<file path="src/rtl/uart_rx_cfg.sv">
// uart_rx_cfg: runtime-configurable UART receiver.
// 5-8 data bits, none/even/odd parity, 1 or 2 stop bits, programmable
// oversample divider. Each bit is resolved by a 3-sample majority vote at
// mid-bit. Character, parity/framing errors and break are reported together
// on a single-cycle data_valid pulse and held until the next one.
module uart_rx_cfg #(
  parameter int OVERSAMPLE = 16,
  parameter int DIV_WIDTH  = 12
) (
  input  logic                 clk,
  input  logic                 rst_n,
  input  logic                 rx_input,
  input  logic [DIV_WIDTH-1:0] baud_div,
  input  logic [1:0]           data_bits,
  input  logic [1:0]           parity_mode,
  input  logic                 two_stop,
  output logic [7:0]           byte_data,
  output logic                 data_valid,
  output logic                 parity_err,
  output logic                 frame_err,
  output logic                 break_det,
  output logic                 busy
);

  localparam int SW = $clog2(OVERSAMPLE);
  localparam logic [SW-1:0]        S_LAST  = SW'(OVERSAMPLE - 1);
  localparam logic [SW-1:0]        S_A     = SW'(OVERSAMPLE / 2 - 1);
  localparam logic [SW-1:0]        S_B     = SW'(OVERSAMPLE / 2);
  localparam logic [SW-1:0]        S_C     = SW'(OVERSAMPLE / 2 + 1);
  localparam logic [SW-1:0]        S_ZERO  = {SW{1'b0}};
  localparam logic [SW-1:0]        S_ONE   = {{(SW-1){1'b0}}, 1'b1};
  localparam logic [DIV_WIDTH-1:0] DIV_ZERO = {DIV_WIDTH{1'b0}};
  localparam logic [DIV_WIDTH-1:0] DIV_ONE  = {{(DIV_WIDTH-1){1'b0}}, 1'b1};

  typedef enum logic [2:0] {
    IDLE   = 3'd0,
    START  = 3'd1,
    DATA   = 3'd2,
    PARITY = 3'd3,
    STOP1  = 3'd4,
    STOP2  = 3'd5
  } state_t;

  // Parity over the assembled character; upper unused bits are always 0.
  function automatic logic parity_calc(input logic [7:0] d, input logic odd);
    return (^d) ^ odd;
  endfunction

  // Two-of-three majority.
  function automatic logic majority3(input logic a, input logic b, input logic c);
    return (a & b) | (a & c) | (b & c);
  endfunction

  state_t                 state_r, state_nxt;
  logic                   rx_meta_r, rx_sync_r, rx_prev_r;
  logic                   rx_s, fall_s;
  logic [DIV_WIDTH-1:0]   div_cnt_r, div_lat_r;
  logic                   tick_s;
  logic [SW-1:0]          s_cnt_r;
  logic                   samp_a_r, samp_b_r;
  logic                   vote_s, decide_s;
  logic [1:0]             nbits_lat_r, pmode_lat_r;
  logic                   two_stop_lat_r, par_en_s;
  logic [2:0]             bit_idx_r, last_idx_s;
  logic [7:0]             shift_r;
  logic                   zero_r, par_err_r, frm_r, brk_r;
  logic                   start_s, store_s, par_chk_s, stop1_s, stop2_s, finish_s;
  logic                   frm_now_s, brk_now_s;
  logic                   busy_r;

  assign rx_s       = rx_sync_r;
  assign fall_s     = rx_prev_r & ~rx_s;
  assign tick_s     = (div_cnt_r == div_lat_r);
  assign vote_s     = majority3(samp_a_r, samp_b_r, rx_s);
  assign decide_s   = tick_s && (s_cnt_r == S_C) && (state_r != IDLE);
  assign par_en_s   = (pmode_lat_r == 2'd1) || (pmode_lat_r == 2'd2);
  assign last_idx_s = 3'd4 + {1'b0, nbits_lat_r};
  assign busy       = busy_r;

  // Two-flop synchroniser plus previous-value flop for falling-edge detection.
  always_ff @(posedge clk or negedge rst_n) begin
    if (!rst_n) begin
      rx_meta_r <= 1'b1;
      rx_sync_r <= 1'b1;
      rx_prev_r <= 1'b1;
    end else begin
      rx_meta_r <= rx_input;
      rx_sync_r <= rx_meta_r;
      rx_prev_r <= rx_sync_r;
    end
  end

  // Next-state logic and per-decision control strobes.
  always_comb begin
    state_nxt = state_r;
    start_s   = 1'b0;
    store_s   = 1'b0;
    par_chk_s = 1'b0;
    stop1_s   = 1'b0;
    stop2_s   = 1'b0;
    finish_s  = 1'b0;
    case (state_r)
      IDLE: begin
        if (fall_s) begin
          state_nxt = START;
          start_s   = 1'b1;
        end else begin
          state_nxt = IDLE;
        end
      end
      START: begin
        if (decide_s) begin
          if (!vote_s) begin
            state_nxt = DATA;
          end else begin
            state_nxt = IDLE;
          end
        end else begin
          state_nxt = START;
        end
      end
      DATA: begin
        if (decide_s) begin
          store_s = 1'b1;
          if (bit_idx_r == last_idx_s) begin
            if (par_en_s) begin
              state_nxt = PARITY;
            end else begin
              state_nxt = STOP1;
            end
          end else begin
            state_nxt = DATA;
          end
        end else begin
          state_nxt = DATA;
        end
      end
      PARITY: begin
        if (decide_s) begin
          par_chk_s = 1'b1;
          state_nxt = STOP1;
        end else begin
          state_nxt = PARITY;
        end
      end
      STOP1: begin
        if (decide_s) begin
          stop1_s = 1'b1;
          if (two_stop_lat_r) begin
            state_nxt = STOP2;
          end else begin
            state_nxt = IDLE;
            finish_s  = 1'b1;
          end
        end else begin
          state_nxt = STOP1;
        end
      end
      STOP2: begin
        if (decide_s) begin
          stop2_s   = 1'b1;
          finish_s  = 1'b1;
          state_nxt = IDLE;
        end else begin
          state_nxt = STOP2;
        end
      end
      default: begin
        state_nxt = IDLE;
      end
    endcase
  end

  // Final flag values including the stop bit being decided this cycle.
  always_comb begin
    frm_now_s = frm_r;
    brk_now_s = brk_r;
    if (stop1_s) begin
      frm_now_s = ~vote_s;
      brk_now_s = zero_r & ~vote_s;
    end else if (stop2_s) begin
      frm_now_s = frm_r | ~vote_s;
      brk_now_s = brk_r;
    end else begin
      frm_now_s = frm_r;
      brk_now_s = brk_r;
    end
  end

  // State register; busy mirrors "not IDLE" as a registered output.
  always_ff @(posedge clk or negedge rst_n) begin
    if (!rst_n) begin
      state_r <= IDLE;
      busy_r  <= 1'b0;
    end else begin
      state_r <= state_nxt;
      busy_r  <= (state_nxt != IDLE);
    end
  end

  // Oversample tick divider; held at zero while idle so a start edge restarts it.
  always_ff @(posedge clk or negedge rst_n) begin
    if (!rst_n) begin
      div_cnt_r <= DIV_ZERO;
    end else if (state_r == IDLE) begin
      div_cnt_r <= DIV_ZERO;
    end else if (tick_s) begin
      div_cnt_r <= DIV_ZERO;
    end else begin
      div_cnt_r <= div_cnt_r + DIV_ONE;
    end
  end

  // Sample position within the bit and the first two mid-bit samples.
  always_ff @(posedge clk or negedge rst_n) begin
    if (!rst_n) begin
      s_cnt_r  <= S_ZERO;
      samp_a_r <= 1'b0;
      samp_b_r <= 1'b0;
    end else if (state_r == IDLE) begin
      s_cnt_r  <= S_ZERO;
    end else if (tick_s) begin
      s_cnt_r <= (s_cnt_r == S_LAST) ? S_ZERO : (s_cnt_r + S_ONE);
      if (s_cnt_r == S_A) begin
        samp_a_r <= rx_s;
      end
      if (s_cnt_r == S_B) begin
        samp_b_r <= rx_s;
      end
    end
  end

  // Frame configuration is captured at start detection and held for the frame.
  always_ff @(posedge clk or negedge rst_n) begin
    if (!rst_n) begin
      div_lat_r      <= DIV_ZERO;
      nbits_lat_r    <= 2'd0;
      pmode_lat_r    <= 2'd0;
      two_stop_lat_r <= 1'b0;
    end else if (start_s) begin
      div_lat_r      <= baud_div;
      nbits_lat_r    <= data_bits;
      pmode_lat_r    <= parity_mode;
      two_stop_lat_r <= two_stop;
    end
  end

  // Character assembly and error accumulation across the frame.
  always_ff @(posedge clk or negedge rst_n) begin
    if (!rst_n) begin
      bit_idx_r <= 3'd0;
      shift_r   <= 8'h00;
      zero_r    <= 1'b0;
      par_err_r <= 1'b0;
      frm_r     <= 1'b0;
      brk_r     <= 1'b0;
    end else if (start_s) begin
      bit_idx_r <= 3'd0;
      shift_r   <= 8'h00;
      zero_r    <= 1'b1;
      par_err_r <= 1'b0;
      frm_r     <= 1'b0;
      brk_r     <= 1'b0;
    end else if (store_s) begin
      shift_r[bit_idx_r] <= vote_s;
      bit_idx_r          <= bit_idx_r + 3'd1;
      zero_r             <= zero_r & ~vote_s;
    end else if (par_chk_s) begin
      par_err_r <= (vote_s != parity_calc(shift_r, pmode_lat_r == 2'd2));
      zero_r    <= zero_r & ~vote_s;
    end else if (stop1_s || stop2_s) begin
      frm_r <= frm_now_s;
      brk_r <= brk_now_s;
    end
  end

  // Registered character outputs; updated only when a frame completes.
  always_ff @(posedge clk or negedge rst_n) begin
    if (!rst_n) begin
      data_valid <= 1'b0;
      byte_data  <= 8'h00;
      parity_err <= 1'b0;
      frame_err  <= 1'b0;
      break_det  <= 1'b0;
    end else begin
      data_valid <= finish_s;
      if (finish_s) begin
        byte_data  <= shift_r;
        parity_err <= par_err_r;
        frame_err  <= frm_now_s;
        break_det  <= brk_now_s;
      end
    end
  end

endmodule
</file>
<file path="config.mk">
export PLATFORM = asap7
export DESIGN_NAME = uart_rx_cfg
export DESIGN_NICKNAME = d
export VERILOG_FILES = /design/src/rtl/uart_rx_cfg.sv
export SDC_FILE = /design/constraint.sdc
export NUM_CORES = 1
export LEC_CHECK = 0
export BUFFER_PORTS_ARGS = -buffer_cell BUFx4_ASAP7_75t_R
export CAP_MARGIN = 20
export CORE_ASPECT_RATIO = 0.5
export CORE_MARGIN = 3
export CORE_UTILIZATION = 60
export CORNER = TC
export CTS_CLUSTER_DIAMETER = 25
export DETAILED_ROUTE_END_ITERATION = 6
export PLACE_DENSITY_LB_ADDON = 0.25
export SKIP_CTS_REPAIR_TIMING = 1
export SYNTH_ARGS = -nofsm -noshare
export SYNTH_HDL_FRONTEND = slang
export SYNTH_SLANG_ARGS = --single-unit
</file>
<file path="constraint.sdc">
# times in ps, capacitances in fF
create_clock -name clk -period 510 [get_ports clk]
set_input_delay 76.5 -clock clk [delete_from_list [all_inputs] [get_ports clk]]
set_output_delay 76.5 -clock clk [all_outputs]
set_load 1 [all_outputs]
</file>
<file path="asap7_excerpts/config.mk">
# Excerpt of asap7/config.mk
# The design's config.mk overrides what is set with ?=.
export DONT_USE_CELLS          = *x1p*_ASAP7* *xp*_ASAP7*
export DONT_USE_CELLS          += SDF* ICG*
export MIN_ROUTING_LAYER       ?= M2
export MIN_CLK_ROUTING_LAYER   ?= M4
export MAX_ROUTING_LAYER       ?= M7
</file>
<file path="asap7_excerpts/tech.lef">
# Excerpt of asap7/lef/asap7_tech_1x_201209.lef
LAYER M1
  TYPE ROUTING ;
  DIRECTION VERTICAL ;
  PITCH 0.036 ;
  WIDTH 0.018 ;
END M1
LAYER M2
  TYPE ROUTING ;
  DIRECTION HORIZONTAL ;
  WIDTH 0.018 ;
  PITCH 0.045 0.036 ;
END M2
LAYER M3
  TYPE ROUTING ;
  DIRECTION VERTICAL ;
  PITCH 0.036 ;
  WIDTH 0.018 ;
END M3
LAYER M4
  TYPE ROUTING ;
  DIRECTION HORIZONTAL ;
  PITCH 0.048 ;
  WIDTH 0.024 ;
END M4
LAYER M5
  TYPE ROUTING ;
  DIRECTION VERTICAL ;
  PITCH 0.048 ;
  WIDTH 0.024 ;
END M5
LAYER M6
  TYPE ROUTING ;
  DIRECTION HORIZONTAL ;
  PITCH 0.064 ;
  WIDTH 0.032 ;
END M6
LAYER M7
  TYPE ROUTING ;
  DIRECTION VERTICAL ;
  PITCH 0.064 ;
  WIDTH 0.032 ;
  TYPE ROUTING ;
  DIRECTION VERTICAL ;
END M7
# Excerpt of asap7/lef/asap7sc7p5t_28_R_1x_220121a.lef
SITE asap7sc7p5t
  CLASS CORE ;
  SIZE 0.054 BY 0.270 ;
END asap7sc7p5t
</file>
<file path="asap7_excerpts/setRC.tcl">
# Excerpt of asap7/setRC.tcl
# kohm/um and fF/um, for estimates until the routed wires are extracted.
set_layer_rc -layer M2 -resistance 4.62311E-02 -capacitance 1.84542E-01
set_layer_rc -layer M3 -resistance 3.63251E-02 -capacitance 1.53955E-01
set_layer_rc -layer M4 -resistance 2.03083E-02 -capacitance 1.89434E-01
set_layer_rc -layer M5 -resistance 1.93005E-02 -capacitance 1.71593E-01
set_layer_rc -layer M6 -resistance 1.18619E-02 -capacitance 1.76146E-01
set_layer_rc -layer M7 -resistance 1.25311E-02 -capacitance 1.47030E-01
set_wire_rc -signal -resistance 3.23151E-02 -capacitance 1.73323E-01
set_wire_rc -clock -resistance 5.13971E-02 -capacitance 1.44549E-01
</file>
<file path="asap7_excerpts/cells.lib">
/* Parts of the Liberty data used for synthesis and timing (excerpt, values as in the source).
   Cells: for some kinds of gate, the type with the most instances after synthesis (run 1). Some
   cells of the worst setup path after synthesis (run 1) are included. Delay tables are given for
   some arcs of that path. Units and nominal conditions, the same in each file, are given once.
   Other cells, attributes and tables are omitted. */
/* asap7/lib/NLDM/asap7sc7p5t_AO_RVT_TT_nldm_211120.lib.gz */
library (asap7sc7p5t_AO_RVT_TT_nldm_211120) {
  delay_model : table_lookup;
  capacitive_load_unit (1,ff);
  leakage_power_unit : "1pW";
  time_unit : "1ps";
  voltage_unit : "1V";
  input_threshold_pct_fall : 50;
  input_threshold_pct_rise : 50;
  nom_temperature : 25;
  nom_voltage : 0.7;
  output_threshold_pct_fall : 50;
  output_threshold_pct_rise : 50;
  slew_lower_threshold_pct_fall : 10;
  slew_lower_threshold_pct_rise : 10;
  slew_upper_threshold_pct_fall : 90;
  slew_upper_threshold_pct_rise : 90;
  operating_conditions (PVT_0P7V_25C) {
    process : 1;
    temperature : 25;
    voltage : 0.7;
  }
  cell (AO21x1_ASAP7_75t_R) {
    area : 0.08748;
    leakage_power () {
      value : 121.333;
    }
    pin (Y) {
      direction : output;
      function : "(A1 * A2) + (B)";
      max_capacitance : 46.08;
    }
    pin (A1) {
      direction : input;
      capacitance : 0.556025;
      rise_capacitance : 0.556025;
      fall_capacitance : 0.547479;
    }
    pin (A2) {
      direction : input;
      capacitance : 0.57002;
      rise_capacitance : 0.57002;
      fall_capacitance : 0.56961;
    }
    pin (B) {
      direction : input;
      capacitance : 0.570737;
      rise_capacitance : 0.56451;
      fall_capacitance : 0.570737;
    }
  }
}
/* asap7/lib/NLDM/asap7sc7p5t_INVBUF_RVT_TT_nldm_220122.lib.gz */
library (asap7sc7p5t_INVBUF_RVT_TT_nldm_211120) {
  cell (INVx1_ASAP7_75t_R) {
    area : 0.04374;
    leakage_power () {
      value : 51.1588;
    }
    pin (Y) {
      direction : output;
      function : "!A";
      max_capacitance : 46.08;
    }
    pin (A) {
      direction : input;
      capacitance : 0.619928;
      rise_capacitance : 0.619928;
      fall_capacitance : 0.619647;
    }
  }
}
/* asap7/lib/NLDM/asap7sc7p5t_SEQ_RVT_TT_nldm_220123.lib */
library (asap7sc7p5t_SEQ_RVT_TT_nldm_220123) {
  cell (DFFASRHQNx1_ASAP7_75t_R) {
    area : 0.37908;
    leakage_power () {
      value : 288.555;
    }
    pin (QN) {
      direction : output;
      function : "IQN";
      max_capacitance : 46.08;
    }
    pin (CLK) {
      direction : input;
      capacitance : 0.462899;
      rise_capacitance : 0.462899;
      fall_capacitance : 0.461096;
    }
    pin (D) {
      direction : input;
      capacitance : 0.561679;
      rise_capacitance : 0.561679;
      fall_capacitance : 0.558755;
    }
    pin (RESETN) {
      direction : input;
      capacitance : 0.73979;
      rise_capacitance : 0.73979;
      fall_capacitance : 0.737324;
    }
    pin (SETN) {
      direction : input;
      capacitance : 1.07945;
      rise_capacitance : 1.07724;
      fall_capacitance : 1.07945;
    }
    ff (IQN,IQNN) {
      clear : "!SETN";
      clocked_on : "CLK";
      next_state : "!D";
      preset : "!RESETN";
    }
  }
}
/* asap7/lib/NLDM/asap7sc7p5t_SIMPLE_RVT_TT_nldm_211120.lib.gz */
library (asap7sc7p5t_SIMPLE_RVT_TT_nldm_211120) {
  lu_table_template (delay_template_7x7_x1) {
    variable_1 : input_net_transition;
    variable_2 : total_output_net_capacitance;
  }
  cell (AND2x2_ASAP7_75t_R) {
    area : 0.08748;
    pin (Y) {
      direction : output;
      function : "(A * B)";
      max_capacitance : 92.16;
      timing () {
        related_pin : "B";
        timing_sense : positive_unate;
        timing_type : combinational;
        cell_rise (delay_template_7x7_x1) {
          index_1 ("5, 10, 20, 40, 80, 160, 320");
          index_2 ("1.44, 2.88, 5.76, 11.52, 23.04, 46.08, 92.16");
          values ( \
            "19.3874, 22.9997, 29.2926, 41.028, 63.9819, 109.645, 200.823", \
            "21.042, 24.6474, 30.9179, 42.684, 65.5665, 111.298, 202.421", \
            "24.0901, 27.6689, 33.958, 45.7099, 68.6626, 114.338, 205.529", \
            "29.1856, 32.8519, 39.2134, 50.9233, 73.883, 119.549, 210.757", \
            "35.9253, 39.6315, 46.0417, 57.8838, 80.9535, 126.654, 217.862", \
            "44.7857, 48.6958, 55.1477, 66.9493, 90.0904, 136.087, 227.247", \
            "55.5272, 59.9823, 66.7524, 78.5316, 101.355, 147.208, 238.648" \
          );
        }
      }
    }
    pin (A) {
      direction : input;
      capacitance : 0.483326;
      rise_capacitance : 0.483326;
      fall_capacitance : 0.470103;
    }
    pin (B) {
      direction : input;
      capacitance : 0.526322;
      rise_capacitance : 0.526025;
      fall_capacitance : 0.526322;
    }
  }
  cell (NAND2x1_ASAP7_75t_R) {
    area : 0.08748;
    leakage_power () {
      value : 91.2355;
    }
    pin (Y) {
      direction : output;
      function : "(!A) + (!B)";
      max_capacitance : 46.08;
    }
    pin (A) {
      direction : input;
      capacitance : 0.990183;
      rise_capacitance : 0.990183;
      fall_capacitance : 0.953971;
    }
    pin (B) {
      direction : input;
      capacitance : 0.990331;
      rise_capacitance : 0.988843;
      fall_capacitance : 0.990331;
    }
  }
  cell (OR4x2_ASAP7_75t_R) {
    area : 0.11664;
    pin (Y) {
      direction : output;
      function : "(A) + (B) + (C) + (D)";
      max_capacitance : 92.16;
      timing () {
        related_pin : "B";
        timing_sense : positive_unate;
        timing_type : combinational;
        cell_fall (delay_template_7x7_x1) {
          index_1 ("5, 10, 20, 40, 80, 160, 320");
          index_2 ("1.44, 2.88, 5.76, 11.52, 23.04, 46.08, 92.16");
          values ( \
            "43.1085, 47.8234, 55.2315, 67.2003, 87.857, 126.236, 201.376", \
            "44.1778, 48.8869, 56.2745, 68.2831, 88.9584, 127.305, 202.46", \
            "46.3221, 51.0314, 58.4394, 70.4482, 91.1228, 129.491, 204.631", \
            "51.0508, 55.7372, 63.1759, 75.1788, 95.8553, 134.223, 209.364", \
            "59.5007, 64.3237, 71.7995, 83.9042, 104.627, 142.949, 218.109", \
            "72.8647, 77.8764, 85.657, 97.9835, 119.124, 157.907, 233.111", \
            "93.4562, 98.8641, 107.138, 119.927, 141.388, 180.28, 255.974" \
          );
        }
      }
    }
    pin (A) {
      direction : input;
      capacitance : 0.594252;
      rise_capacitance : 0.594252;
      fall_capacitance : 0.593237;
    }
    pin (B) {
      direction : input;
      capacitance : 0.551577;
      rise_capacitance : 0.539858;
      fall_capacitance : 0.551577;
    }
    pin (C) {
      direction : input;
      capacitance : 0.548324;
      rise_capacitance : 0.536945;
      fall_capacitance : 0.548324;
    }
    pin (D) {
      direction : input;
      capacitance : 0.565738;
      rise_capacitance : 0.553435;
      fall_capacitance : 0.565738;
    }
  }
}
</file>
**Word level (Yosys, flattened, before mapping)**

Cells that the tools add are included.

- Order comparisons: 2
- Shifts and indexed selects: 0
- Reductions and logical operators: 18
- Multipliers: 0
- Equality and inequality tests: 16
- Bitwise operators: 12
- Multiplexer cells: 50
- Div/mod/pow operators: 0
- $add $sub $neg: 4

Operators by type and width:

| kind | count |
|---|---|
| 2-to-1 mux 3 bit | 10 |
| 2-to-1 mux 1 bit | 28 |
| 2-to-1 mux 12 bit | 2 |
| one-hot mux 3 bit (6 select lines) | 1 |
| 2-to-1 mux 8 bit | 2 |
| adder 12 x 1 -> 12 bit, second input constant | 1 |
| equality test 12 bit | 1 |
| equality test 4 bit, second input constant | 3 |
| 2-to-1 mux 4 bit | 3 |
| AND reduction 3 bit | 3 |
| nonzero test 3 bit | 3 |
| bitwise mux 8 bit | 1 |
| nonzero test 2 bit | 4 |
| parity 8 bit | 1 |
| equality test 3 x 2 -> 1 bit, second input constant | 2 |
| equality test 3 bit, second input constant | 2 |
| AND 1 bit | 5 |
| adder 4 x 1 -> 4 bit, second input constant | 1 |
| equality test 4 x 3 -> 1 bit, second input constant | 1 |
| less-than comparator 3 x 4 -> 1 bit, second input constant | 1 |
| != test 2 bit, second input constant | 2 |
| adder 3 x 1 -> 3 bit, second input constant | 1 |
| adder 3 x 2 -> 3 bit, first input constant | 1 |
| demux 1 bit (select 3 bit) | 1 |
| 15 further kinds | 22 |

- Input bits: 20
- Bits in latches: 0
- Word-level logic and storage cells: 126
- Memories: 0
- Flip-flop bits (word level): 69
- ROM bits: 0
- RAM bits: 0
- Output and inout bits: 13

**Logic depth before layout (Yosys ltp)**

Gate-level depths: netlist (run 1).

- Depth after elaboration: 11
- Depth in mapped cells: 10
- Depth with buffers taken out: 7

**Worst setup path after synthesis (run 1)**

No wires, ideal clock.

- Kind: flip-flop to flip-flop
- From: reg div_cnt_r[2]
- To: reg s_cnt_r[3]
- Path slack: 172.4 ps
- Setup time: 18.9 ps
- Stages on the path, launching flop included: 8
- Arrival time: 318.7 ps
- Data required time: 491.1 ps
- Path buffers: 1
- Period minus slack after synthesis: 337.6 ps
- Cells stage by stage: DFFASRHQNx1 -> XOR2x2 -> OR4x1 -> OR4x2 -> BUFx6f -> OR3x1 -> XOR2x2 -> AND2x2

- Longest elaborated chain between the ends: 2

RTL lines:

| element | line | RTL |
|---|---|---|
| start: declaration | 57 | `logic [DIV_WIDTH-1:0] div_cnt_r, div_lat_r;` |
| start signal: assignment | 210 | `div_cnt_r <= div_cnt_r + DIV_ONE;` |
| equality test 12 bit | 73 | `assign tick_s = (div_cnt_r == div_lat_r);` |
| nonzero test 2 bit (no line) | n/a |  |
| end signal: assignment | 223 | `s_cnt_r <= (s_cnt_r == S_LAST) ? S_ZERO : (s_cnt_r + S_ONE);` |
| end: declaration | 59 | `logic [SW-1:0] s_cnt_r;` |

Every way passes these cells.
A chain may end at the register's enable or synchronous reset.

**Worst setup path after layout (run 1)**

- From: reg div_cnt_r[1]
- To: reg bit_idx_r[2]

- Longest elaborated chain between the ends: 6

RTL lines:

| element | line | RTL |
|---|---|---|
| equality test 12 bit | 73 |  |
| logical AND 1 bit (2 in a row) | 75 | `assign decide_s = tick_s && (s_cnt_r == S_C) && (state_r != IDLE);` |
| 2-to-1 mux 1 bit | 123 | `if (decide_s) begin` |
| 2-to-1 mux 1 bit | 102 | `case (state_r)` |
| nonzero test 2 bit (no line) | n/a |  |
| end signal: assignment | 266 | `bit_idx_r <= bit_idx_r + 3'd1;` |
| end: declaration | 64 | `logic [2:0] bit_idx_r, last_idx_s;` |

Every way passes these cells.

**Use of the excerpt's cells after synthesis (run 1)**

Cells by type:

| cell type | count | area (um^2) |
|---|---|---|
| DFFASRHQNx1 | 69 | 26.157 |
| INVx1 | 29 | 1.268 |
| AO21x1 | 26 | 2.274 |
| NAND2x1 | 25 | 2.187 |
| AND2x2 | 14 | 1.225 |
| OR4x2 | 1 | 0.117 |
| types not in the excerpt (30) | 188 | 21.199 |
| total | 352 | 54.427 |

**Worst setup path after synthesis (run 1), arc by arc**

No wires, ideal clock.

- Kind: flip-flop to flip-flop
- Clock arrival at the launching flip-flop: 0.0 ps

Arcs:

| cell type | timing arc | transitions | input slew (ps) | fanout | load (fF) | cell delay (ps) | output arrival (ps) |
|---|---|---|---|---|---|---|---|
| DFFASRHQNx1 | CLK to QN | rise to fall | 0.0 | 5 | 4.25 | 71.9 | 71.9 |
| XOR2x2 | A to Y | fall to fall | 46.9 | 1 | 0.55 | 36.7 | 108.6 |
| OR4x1 | C to Y | fall to fall | 9.7 | 2 | 1.02 | 38.7 | 147.3 |
| OR4x2 | B to Y | fall to fall | 16.2 | 3 | 2.30 | 48.3 | 195.6 |
| BUFx6f | A to Y | fall to fall | 20.4 | 10 | 7.19 | 24.5 | 220.1 |
| OR3x1 | C to Y | fall to fall | 13.0 | 4 | 3.49 | 41.4 | 261.6 |
| XOR2x2 | B to Y | fall to rise | 30.5 | 1 | 0.53 | 38.4 | 300.0 |
| AND2x2 | B to Y | rise to rise | 9.5 | 1 | 0.56 | 18.7 | 318.7 |

- Arrival time: 318.7 ps
- Data required time: 491.1 ps
- Path slack: 172.4 ps

==> flow_summary.toml, run 1 <==
[route]
ant_nets = 0
route.m4.wl_um = 105
via_count = 3408
wire_per_inst_um = 1.87
drcViolationCount = 0
wl_m2_um = 329
drt_wl_total_um = 937
drt-initial-drc-count = 120
first_pass_iters = 4
m3_length_um = 463
viasPerCell = 6.82

[clock_network]
cts_tree = "done"
ctsRootBufferMaster = "BUFx4"
ctsHtreeMaxLevel = 3
clkLatencyLatePin_ps = 63
clk_pin_slew_ps = 21
cts_buffers = 9
cts_sinks = 69
clk_path_buf_depth = 2

[worst_setup_path]
crit_family = "simple AND/OR/NAND/NOR gates"
crit_cells = 6
slowest_stage = "DFFASRHQNx1"
required_ps = 556
crit_arrival_ps = 420
startpoint_type = "register"
crit_buf_inv = 0
path_cells = "XOR2x1, OR4x1, OR4x2, OR4x1, XNOR2x2, AND2x2"
worst-path-max-fanout = 12
r2r_cells = 6
slowest_delay_ps = 87
criticalPathCategory = "reg -> reg"
end_kind = "register"
cpMostUsedCell = "OR4x1"

[die]
coreArea_um2 = 86.8
ioPinCount = 33
die_w_um = 19.5
die-area_um2 = 248
initial_core_util_pct = 62.7
rows = 24
die_height_um = 12.7

[placed_design]
dp.cells = 484
io_buffers = 32
gp_congestion = 0.543
dpl_cell_area_um2 = 60.5
dp_hpwl_um = 718

[sta]
fmax_mhz = 2670
rsz0062_at_grt = "no"
slew_headroom_pct = 43.9
slew_viol_final = 0
worst_pin_slew_ps = 179
setup_tns_ps = 0
final_hold_viol_count = 0
setup_viol = 0
fin_crit_sh_pct = 73.3
skew_ps = 4.66
min_period_ps = 374
whs_ps = 20.4

[status]
status = "finished clean"

[grt]
gr-total-overflow = 0
grt_max_degree = 70
grt_use_total_pct = 4.72
grt_pass1_wl_mm = 1.54
grt_pass1_vias = 3156

[pwr]
p_leak_nw = 46.2
powerDensity_nw_per_um2 = 7240
ir_worst_vdd_uv = 1990

[synthesis]
synth_top_cell_by_area = "DFFASRHQNx1"
syn_inst = 352
synth_area_um2 = 54.4
ys_ff_latch = 69
yosysTopAreaCellShare_pct = 48.1
synth.distinct_cells = 36
synth_area_per_cell_um2 = 0.155
yosysSeqAreaShare_pct = 48.1
ys_warn_count = 1
synth.area.top_cells = "DFFASRHQNx1, XNOR2x2, XOR2x2, AO21x1, NAND2x1"

[min_path]
min_path_type = "in -> reg"
worst_hold_path.num_cells = 1

[final_layout]
drive_gt1_share_pct = 30.8
stdcell_area_um2 = 62.2
syn_to_final_growth_pct = 14.2
final_cells = 500
antenna_cells = 0
nets = 467

[flow_run]
cap_violations = 0
-- cell usage after synthesis --
| cell type | number |
|---|---|
| DFFASRHQNx1 | 69 |
| INVx1 | 29 |
| AO21x1 | 26 |
| NAND2x1 | 25 |
| AND3x1 | 24 |
| XNOR2x2 | 21 |
| XOR2x2 | 20 |
| NOR2x1 | 17 |
| OAI21x1 | 15 |
| OR3x1 | 15 |
| AND2x2 | 14 |
| OA21x2 | 13 |
| BUFx2 | 10 |
| OR4x1 | 7 |
| OR2x2 | 6 |
| AND4x1 | 5 |
| BUFx6f | 5 |
| OR5x1 | 5 |
| AND3x2 | 3 |
| OA211x2 | 3 |
| OR3x2 | 3 |
| AOI21x1 | 2 |
| BUFx3 | 2 |
| AND5x1 | 1 |
| AO21x2 | 1 |
| AO32x1 | 1 |
| INVx2 | 1 |
| INVx3 | 1 |
| NAND2x2 | 1 |
| NAND3x1 | 1 |
| OA31x2 | 1 |
| OAI22x1 | 1 |
| OR4x2 | 1 |
| OR5x2 | 1 |
| TIEHIx1 | 1 |
| XOR2x1 | 1 |
-- cell families after synthesis --
family,synth area share [%]
and+or+nand+nor,21.9
DFF,48.1
AOI/OAI and AO/OA,12.0
buffers and inverters,5.57
xor gates and xnor gates,12.4
other,0.0804
-- flip-flops by register name, summed over array words and instances (netlist names), 2 cells and up --
signal and cells:
nbits_lat_r 2, pmode_lat_r 2, byte_data 8, bit_idx_r 3, shift_r 8, state_r 3, s_cnt_r 4, div_cnt_r 12
div_lat_r 12
-- where the power goes --
| part | switching (W) | internal (W) | total (W) |
|---|---|---|---|
| logic | 0.0000540 | 0.000100 | 0.000154 |
| registers | 0.0000392 | 0.000151 | 0.000190 |
| clock network | 0.0000550 | 0.0000509 | 0.000106 |
| total | 0.000148 | 0.000302 | 0.000450 |
-- metal layers --
metal	global-route usage [%]	vias to the layer above	share of wire (%)
M1	-	1292	-
M2	9.82	1903	35
M3	9.12	177	49
M4	2.40	36	11
M5	1.71	0	4.2
M6	0	0	0
M7	0	-	0
-- final timing paths --
path	to	from	slack [ps]
worst max-delay path	bit_idx_r[2]$_DFFE_PN0P_	div_cnt_r[1]$_DFF_PN0_	136
worst min-delay path	rx_meta_r$_DFF_PN1_	rx_input	20
worst max register to register	bit_idx_r[2]$_DFFE_PN0P_	div_cnt_r[1]$_DFF_PN0_	136
worst min register to register	rx_s$_DFF_PN1_	rx_meta_r$_DFF_PN1_	47
max in group asynchronous	rx_meta_r$_DFF_PN1_	rst_n	378
min in group asynchronous	data_valid$_DFF_PN0_	rst_n	38
-- cell type report --
class,instances,area (µm²)
inverter,31,1.40
tie,69,3.02
clock inverter,3,0.233
clock buffer,13,1.41
sequential,69,26.2
fill,452,24.6
timing repair buffer,33,3.35
tap,48,1.40
multi-input combinational,234,25.2
-- layout by cell type, fill, tap and decap left out, drive strengths merged --
master / count
OAI22: 1
BUF: 46
TIEHI: 69
AOI21: 2
DFFASRHQN: 69
NAND3: 1
AND2: 14
OAI21: 15
AND3: 27
AO32: 1
AO21: 27
OR2: 6
OR4: 8
INV: 34
NAND2: 26
OR5: 6
OR3: 18
AND4: 5
AND5: 1
OA31: 1
NOR2: 17
OA211: 3
OA21: 13
XNOR2: 21
XOR2: 21
-- stage by stage --
step	utilization (%)	total power, W	worst slack [ps]
final	71.6	0.000450	136
after global routing	71.6	0.000466	131
after CTS	71.6	0.000451	141
after detailed placement	69.7	0.000346	145
after global placement	69.7	0.000343	153
after floorplan	-	0.000332	172
No activity file was read; power rests on OpenSTA's default activity.
==> run 2: changes to the inputs <==
--- a/config.mk
+++ b/config.mk
@@ -5,6 +5,7 @@
 export SDC_FILE = /design/constraint.sdc
 export NUM_CORES = 1
 export LEC_CHECK = 0
+export ABC_AREA = 1
 export BUFFER_PORTS_ARGS = -buffer_cell BUFx4_ASAP7_75t_R
 export CAP_MARGIN = 20
 export CORE_ASPECT_RATIO = 0.5
==> constraint.sdc (replaced) <==
# times in ps, capacitances in fF
create_clock -name clk -period 360 [get_ports clk]
set_input_delay 54 -clock clk [delete_from_list [all_inputs] [get_ports clk]]
set_output_delay 54 -clock clk [all_outputs]
set_load 1 [all_outputs]
==> flow_summary.toml, run 2 <==
[sta]
slew_headroom_pct = 48.5
final.setup.worst_slack_ps = 23.3
fin_crit_sh_pct = 93.5
rsz0062_at_grt = "no"
setup_tns_ps = 0
fmax_mhz = 2970
setup_viol = 0
slew_viol_final = 0
worst_pin_slew_ps = 165
min_period_ps = 337
skew_ps = 5.40
final_hold_viol_count = 0

[grt]
grt_max_degree = 57
grt_use_total_pct = 4.57
gr-total-overflow = 0
grt_pass1_wl_mm = 1.56
grt_pass1_vias = 3275

[pwr]
ir_worst_vdd_uv = 3180
powerDensity_nw_per_um2 = 9780
p_total_w = 0.000669
p_leak_nw = 51.0

[final_layout]
antenna_cells = 0
syn_to_final_growth_pct = 14.7
final_cell_mix = "DFFASRHQNx1, TIEHIx1, INVx1, NOR2x1, BUFx4"
drive_gt1_share_pct = 26.5
top_regs = "div_cnt_r: 12 flops, div_lat_r: 12 flops"
nets = 536
final_cells = 571

[worst_setup_path]
crit_arrival_ps = 382
r2r_slack_ps = 23
criticalPathCategory = "reg -> reg"
worst-path-max-fanout = 5
r2r-end = "div_cnt_r[10]$_DFF_PN0_"
startpoint_type = "register"
r2r-start = "div_cnt_r[0]$_DFF_PN0_"
required_ps = 405
r2r_cells = 9
end_kind = "register"

[synthesis]
ys_ff_latch = 69
synth_area_per_cell_um2 = 0.147
synth_area_um2 = 59.7
syn_inst = 407
synth_most_common_cell = "DFFASRHQNx1"
yosysTopAreaCellShare_pct = 43.8
ys_warn_count = 1
yosysSeqAreaShare_pct = 43.8
synth_top_cell_by_area = "DFFASRHQNx1"
synth.area.top_cells = "DFFASRHQNx1, NOR2x1, AO21x1, XOR2x2, NAND2x1"
synth_async_sr_flop_share_pct = 100
ys.flop_type = "DFFASRHQNx1"
synth.distinct_cells = 40
synthTopCellsByCount = "DFFASRHQNx1, INVx1, NOR2x1"

[route]
viasPerCell = 6.25
drcViolationCount = 0
wire_per_inst_um = 1.66
ant_nets = 0
via_count = 3568
first_pass_iters = 4
drt_wl_total_um = 950
drt-initial-drc-count = 49

[min_path]
hold_end = "rx_meta_r$_DFF_PN1_"
min_path_type = "in -> reg"
worst_hold_path.num_cells = 2
hp-start = "rx_input"

[placed_design]
io_buffers = 32
pre_cts_ws_ps = 27.7
dp_hpwl_um = 734
gp_congestion = 0.531
dp.cells = 553

[clock_network]
cts_buffers = 9
ctsHtreeMaxLevel = 3
clk_path_buf_depth = 2
cts_tree = "done"
ctsRootBufferMaster = "BUFx4"
clkLatencyLatePin_ps = 64
clk_pin_slew_ps = 23
cts_sinks = 69

[die]
ioPinCount = 33
initial_core_util_pct = 63.0
die-area_um2 = 262
die_height_um = 13.1
rows = 25
die_w_um = 20.1
coreArea_um2 = 94.8

[status]
status = "finished clean"

[flow_run]
cap_violations = 0
[run 2: cell types whose count changed after synthesis, moves of 8 or more]
cell,before,now
NOR2x2,0,13
OA21x2,13,5
INVx1,29,59
AO21x1,26,35
NOR2x1,17,48
OR3x1,15,5
XNOR2x2,21,10
[run 2: worst max-delay path by stage]
stage | end | depth (start not counted) | from | slack [ps]
floorplan | shift_r[3]$_DFFE_PN0P_ | 11 | div_cnt_r[2]$_DFF_PN0_ | 30
global placement | bit_idx_r[0]$_DFFE_PN0P_ | 10 | div_cnt_r[2]$_DFF_PN0_ | 28
detailed placement | div_cnt_r[10]$_DFF_PN0_ | 9 | div_cnt_r[0]$_DFF_PN0_ | 28
CTS | div_cnt_r[10]$_DFF_PN0_ | 9 | div_cnt_r[0]$_DFF_PN0_ | 24
global route | div_cnt_r[11]$_DFF_PN0_ | 9 | div_cnt_r[0]$_DFF_PN0_ | 13
finish | div_cnt_r[10]$_DFF_PN0_ | 9 | div_cnt_r[0]$_DFF_PN0_ | 23
[run 2: report_power, final]
part	internal, W	switching, W	leakage, nW
combinational	0.000135	0.000127	38.4
clock	0.0000738	0.0000851	2.10
sequential	0.000206	0.0000429	10.5
total	0.000414	0.000255	51.0
[run 2: cells by family after synthesis]
logic type,after synthesis,share of synthesized area [%]
simple gates,157,27.0
other cells,1,0.0733
fa+ha+maj,1,0.220
buf+inv,76,7.67
xor+xnor,32,8.68
compound gates,71,12.5
flops,69,43.8
[run 2: cell type report]
type / instances / area [µm²]
clock inverter: 5 / 0.379
tap: 50 / 1.46
clock buffer: 11 / 1.33
tie: 69 / 3.02
timing repair buffer: 44 / 4.34
inverter: 62 / 2.89
fill: 494 / 26.3
multi-input combinational: 261 / 28.9
sequential: 69 / 26.2
[run 2: through the flow]
step / cell area, µm² / hold WS [ps] / utilization, %
floorplan: 62.6 / 27.3 / -
finish: 68.5 / 13.1 / 72.2
detailed placement: 66.6 / 47.4 / 70.3
global placement: 66.6 / 47.1 / 70.3
CTS: 68.3 / -5.50 / 72.1
global route: 68.5 / 9.35 / 72.2
[run 2: layer usage]
metal  up-vias  GRT usage [%]  wire, µm
M7           -              0         0
M6           0              0         0
M5           0           1.66        37
M4          29           2.16        87
M3         154           8.64       454
M2        1957           9.83       370
M1        1428              -         -
[run 2: critical path: stages, from the launching register on]
cell         delay (ps)
DFFASRHQNx1          76
BUFx3                33
OR4x2                53
NOR2x1               22
AND3x1               34
NAND2x1              19
NOR2x1               25
NAND2x1              18
NAND2x1              13
AND3x1               26
==> run 3: changes to the inputs <==
--- a/config.mk
+++ b/config.mk
@@ -5,7 +5,7 @@
 export SDC_FILE = /design/constraint.sdc
 export NUM_CORES = 1
 export LEC_CHECK = 0
-export ABC_AREA = 1
+export ABC_AREA = 0
 export BUFFER_PORTS_ARGS = -buffer_cell BUFx4_ASAP7_75t_R
 export CAP_MARGIN = 20
 export CORE_ASPECT_RATIO = 0.5
==> constraint.sdc (replaced) <==
# times in ps, capacitances in fF
create_clock -name clk -period 360 [get_ports clk]
set_input_delay 18 -clock clk [delete_from_list [all_inputs] [get_ports clk]]
set_output_delay 18 -clock clk [all_outputs]
set_load 1 [all_outputs]
==> flow_summary.toml, run 3 (synthesis results as in run 1) <==
[final_layout]
syn_to_final_growth_pct = 23.0
final_cells = 559
antenna_cells = 0
final_core_util_pct = 77.2
final_cell_mix = "DFFASRHQNx1, TIEHIx1, BUFx4, BUFx2, INVx1"
drive_gt1_share_pct = 38.7
top_regs = "div_cnt_r: 12 flops, div_lat_r: 12 flops"
nets = 527
fillers = 411

[grt]
grt_use_total_pct = 4.94
grt_pass1_vias = 3330
grt_max_degree = 70
gr-total-overflow = 0
grt_pass1_wl_mm = 1.62

[pwr]
clockPowerShare_pct = 23.1
switching_power_w = 0.000217
pwr-share-comb_pct = 40.6
ir_worst_vdd_uv = 3170
seqPwrFrac_pct = 36.3
p_int_w = 0.000471
p_total_w = 0.000688
p_leak_nw = 52.4
powerDensity_nw_per_um2 = 10300
swShare_pct = 31.6

[worst_setup_path]
r2r-end = "bit_idx_r[2]$_DFFE_PN0P_"
crit_arrival_ps = 400
r2r_cells = 6
crit_buf_inv = 0
crit_family = "simple AND/OR/NAND/NOR gates"
r2r-start = "div_cnt_r[4]$_DFF_PN0_"
slowest_delay_ps = 78
end_kind = "register"
r2r_slack_ps = 4
startpoint_type = "register"
cpMostUsedCell = "OR4x1"
worst-path-max-fanout = 12
criticalPathCategory = "reg -> reg"
path_cells = "XOR2x2, OR4x1, OR4x2, OR4x1, XNOR2x2, AND2x2"
required_ps = 404
slowest_stage = "DFFASRHQNx1"

[clock_network]
cts_sinks = 69
clk_path_buf_depth = 2
clkLatencyLatePin_ps = 62
cts_buffers = 9
ctsRootBufferMaster = "BUFx4"
clk_pin_slew_ps = 21
ctsHtreeMaxLevel = 3
cts_tree = "done"

[sta]
whs_ps = -1.60
worst_pin_slew_ps = 168
fin_crit_sh_pct = 98.8
skew_ps = 3.69
final_hold_viol_count = 3
setup_viol = 0
fmax_mhz = 2810
slew_headroom_pct = 47.5
setup_tns_ps = 0
slew_viol_final = 0
final.setup.worst_slack_ps = 4.17
min_period_ps = 356

[die]
die-area_um2 = 248
die_w_um = 19.5
ioPinCount = 33
rows = 24
coreArea_um2 = 86.8
die_height_um = 12.7
initial_core_util_pct = 62.7

[placed_design]
dp.cells = 507
io_buffers = 32
pre_cts_ws_ps = 13.5
dp_hpwl_um = 779
gp_congestion = 0.539

[route]
wire_per_inst_um = 1.87
first_pass_iters = 4
viasPerCell = 6.63
drt_wl_total_mm = 1.05
drt-initial-drc-count = 120
drcViolationCount = 0
via_count = 3707
ant_nets = 0

[status]
status = "complete, but fails checks"
violations = "negative hold slack"

[min_path]
min_path_type = "in -> async"

[flow_run]
cap_violations = 0
## run 3: cell count changes in the layout (fill, tap and decap cells not counted), sizes merged, moves of 8 or more
cell,before,now
AO21,37,27
NOR2,61,17
INV,67,31
OA21,5,13
XNOR2,12,21
OR3,5,18
BUF,55,108
## run 3: power groups by stage
stage,clock network [W],logic (W),registers [W]
finish,0.000159,0.000279,0.000250
global route,0.000167,0.000290,0.000252
CTS,0.000160,0.000271,0.000250
detailed placement,0,0.000270,0.000255
global placement,0,0.000265,0.000253
floorplan,0,0.000212,0.000258
## run 3: layout make-up
cell class / count / area (µm²) / area share [%]
tie cells: 69 / 3.02 / 4.51
well taps: 48 / 1.40 / 2.09
flip-flops and latches: 69 / 26.2 / 39.1
multi-input cells: 234 / 25.2 / 37.6
clock buffers: 15 / 1.72 / 2.57
repair buffers: 93 / 8.06 / 12.0
inverters: 31 / 1.40 / 2.09
## run 3: layer usage
layer	wire length [µm]	vias to the layer above	global-route usage (%)
M1	-	1412	-
M6	0	0	0
M5	41	0	1.59
M3	527	213	9.81
M7	0	-	0
M2	356	2052	10.3
M4	120	30	2.30
## run 3: stage by stage
step                      cell area, µm²  hold WS (ps)
after floorplan                     57.4         -8.67
after global placement              62.5          30.6
after detailed placement            62.5          30.8
after CTS                           64.3         -38.8
after global routing                67.0          2.14
final                               67.0         -1.60
## run 3: worst max-delay path by stage
stage,startpoint,end,cells after the start
after global routing,div_cnt_r[1]$_DFF_PN0_,div_cnt_r[11]$_DFF_PN0_,7
after floorplan,div_cnt_r[2]$_DFF_PN0_,s_cnt_r[3]$_DFFE_PN0P_,7
after global placement,div_cnt_r[1]$_DFF_PN0_,div_cnt_r[11]$_DFF_PN0_,7
after CTS,div_cnt_r[1]$_DFF_PN0_,div_cnt_r[11]$_DFF_PN0_,7
after detailed placement,div_cnt_r[1]$_DFF_PN0_,div_cnt_r[11]$_DFF_PN0_,7
final,div_cnt_r[4]$_DFF_PN0_,bit_idx_r[2]$_DFFE_PN0P_,6
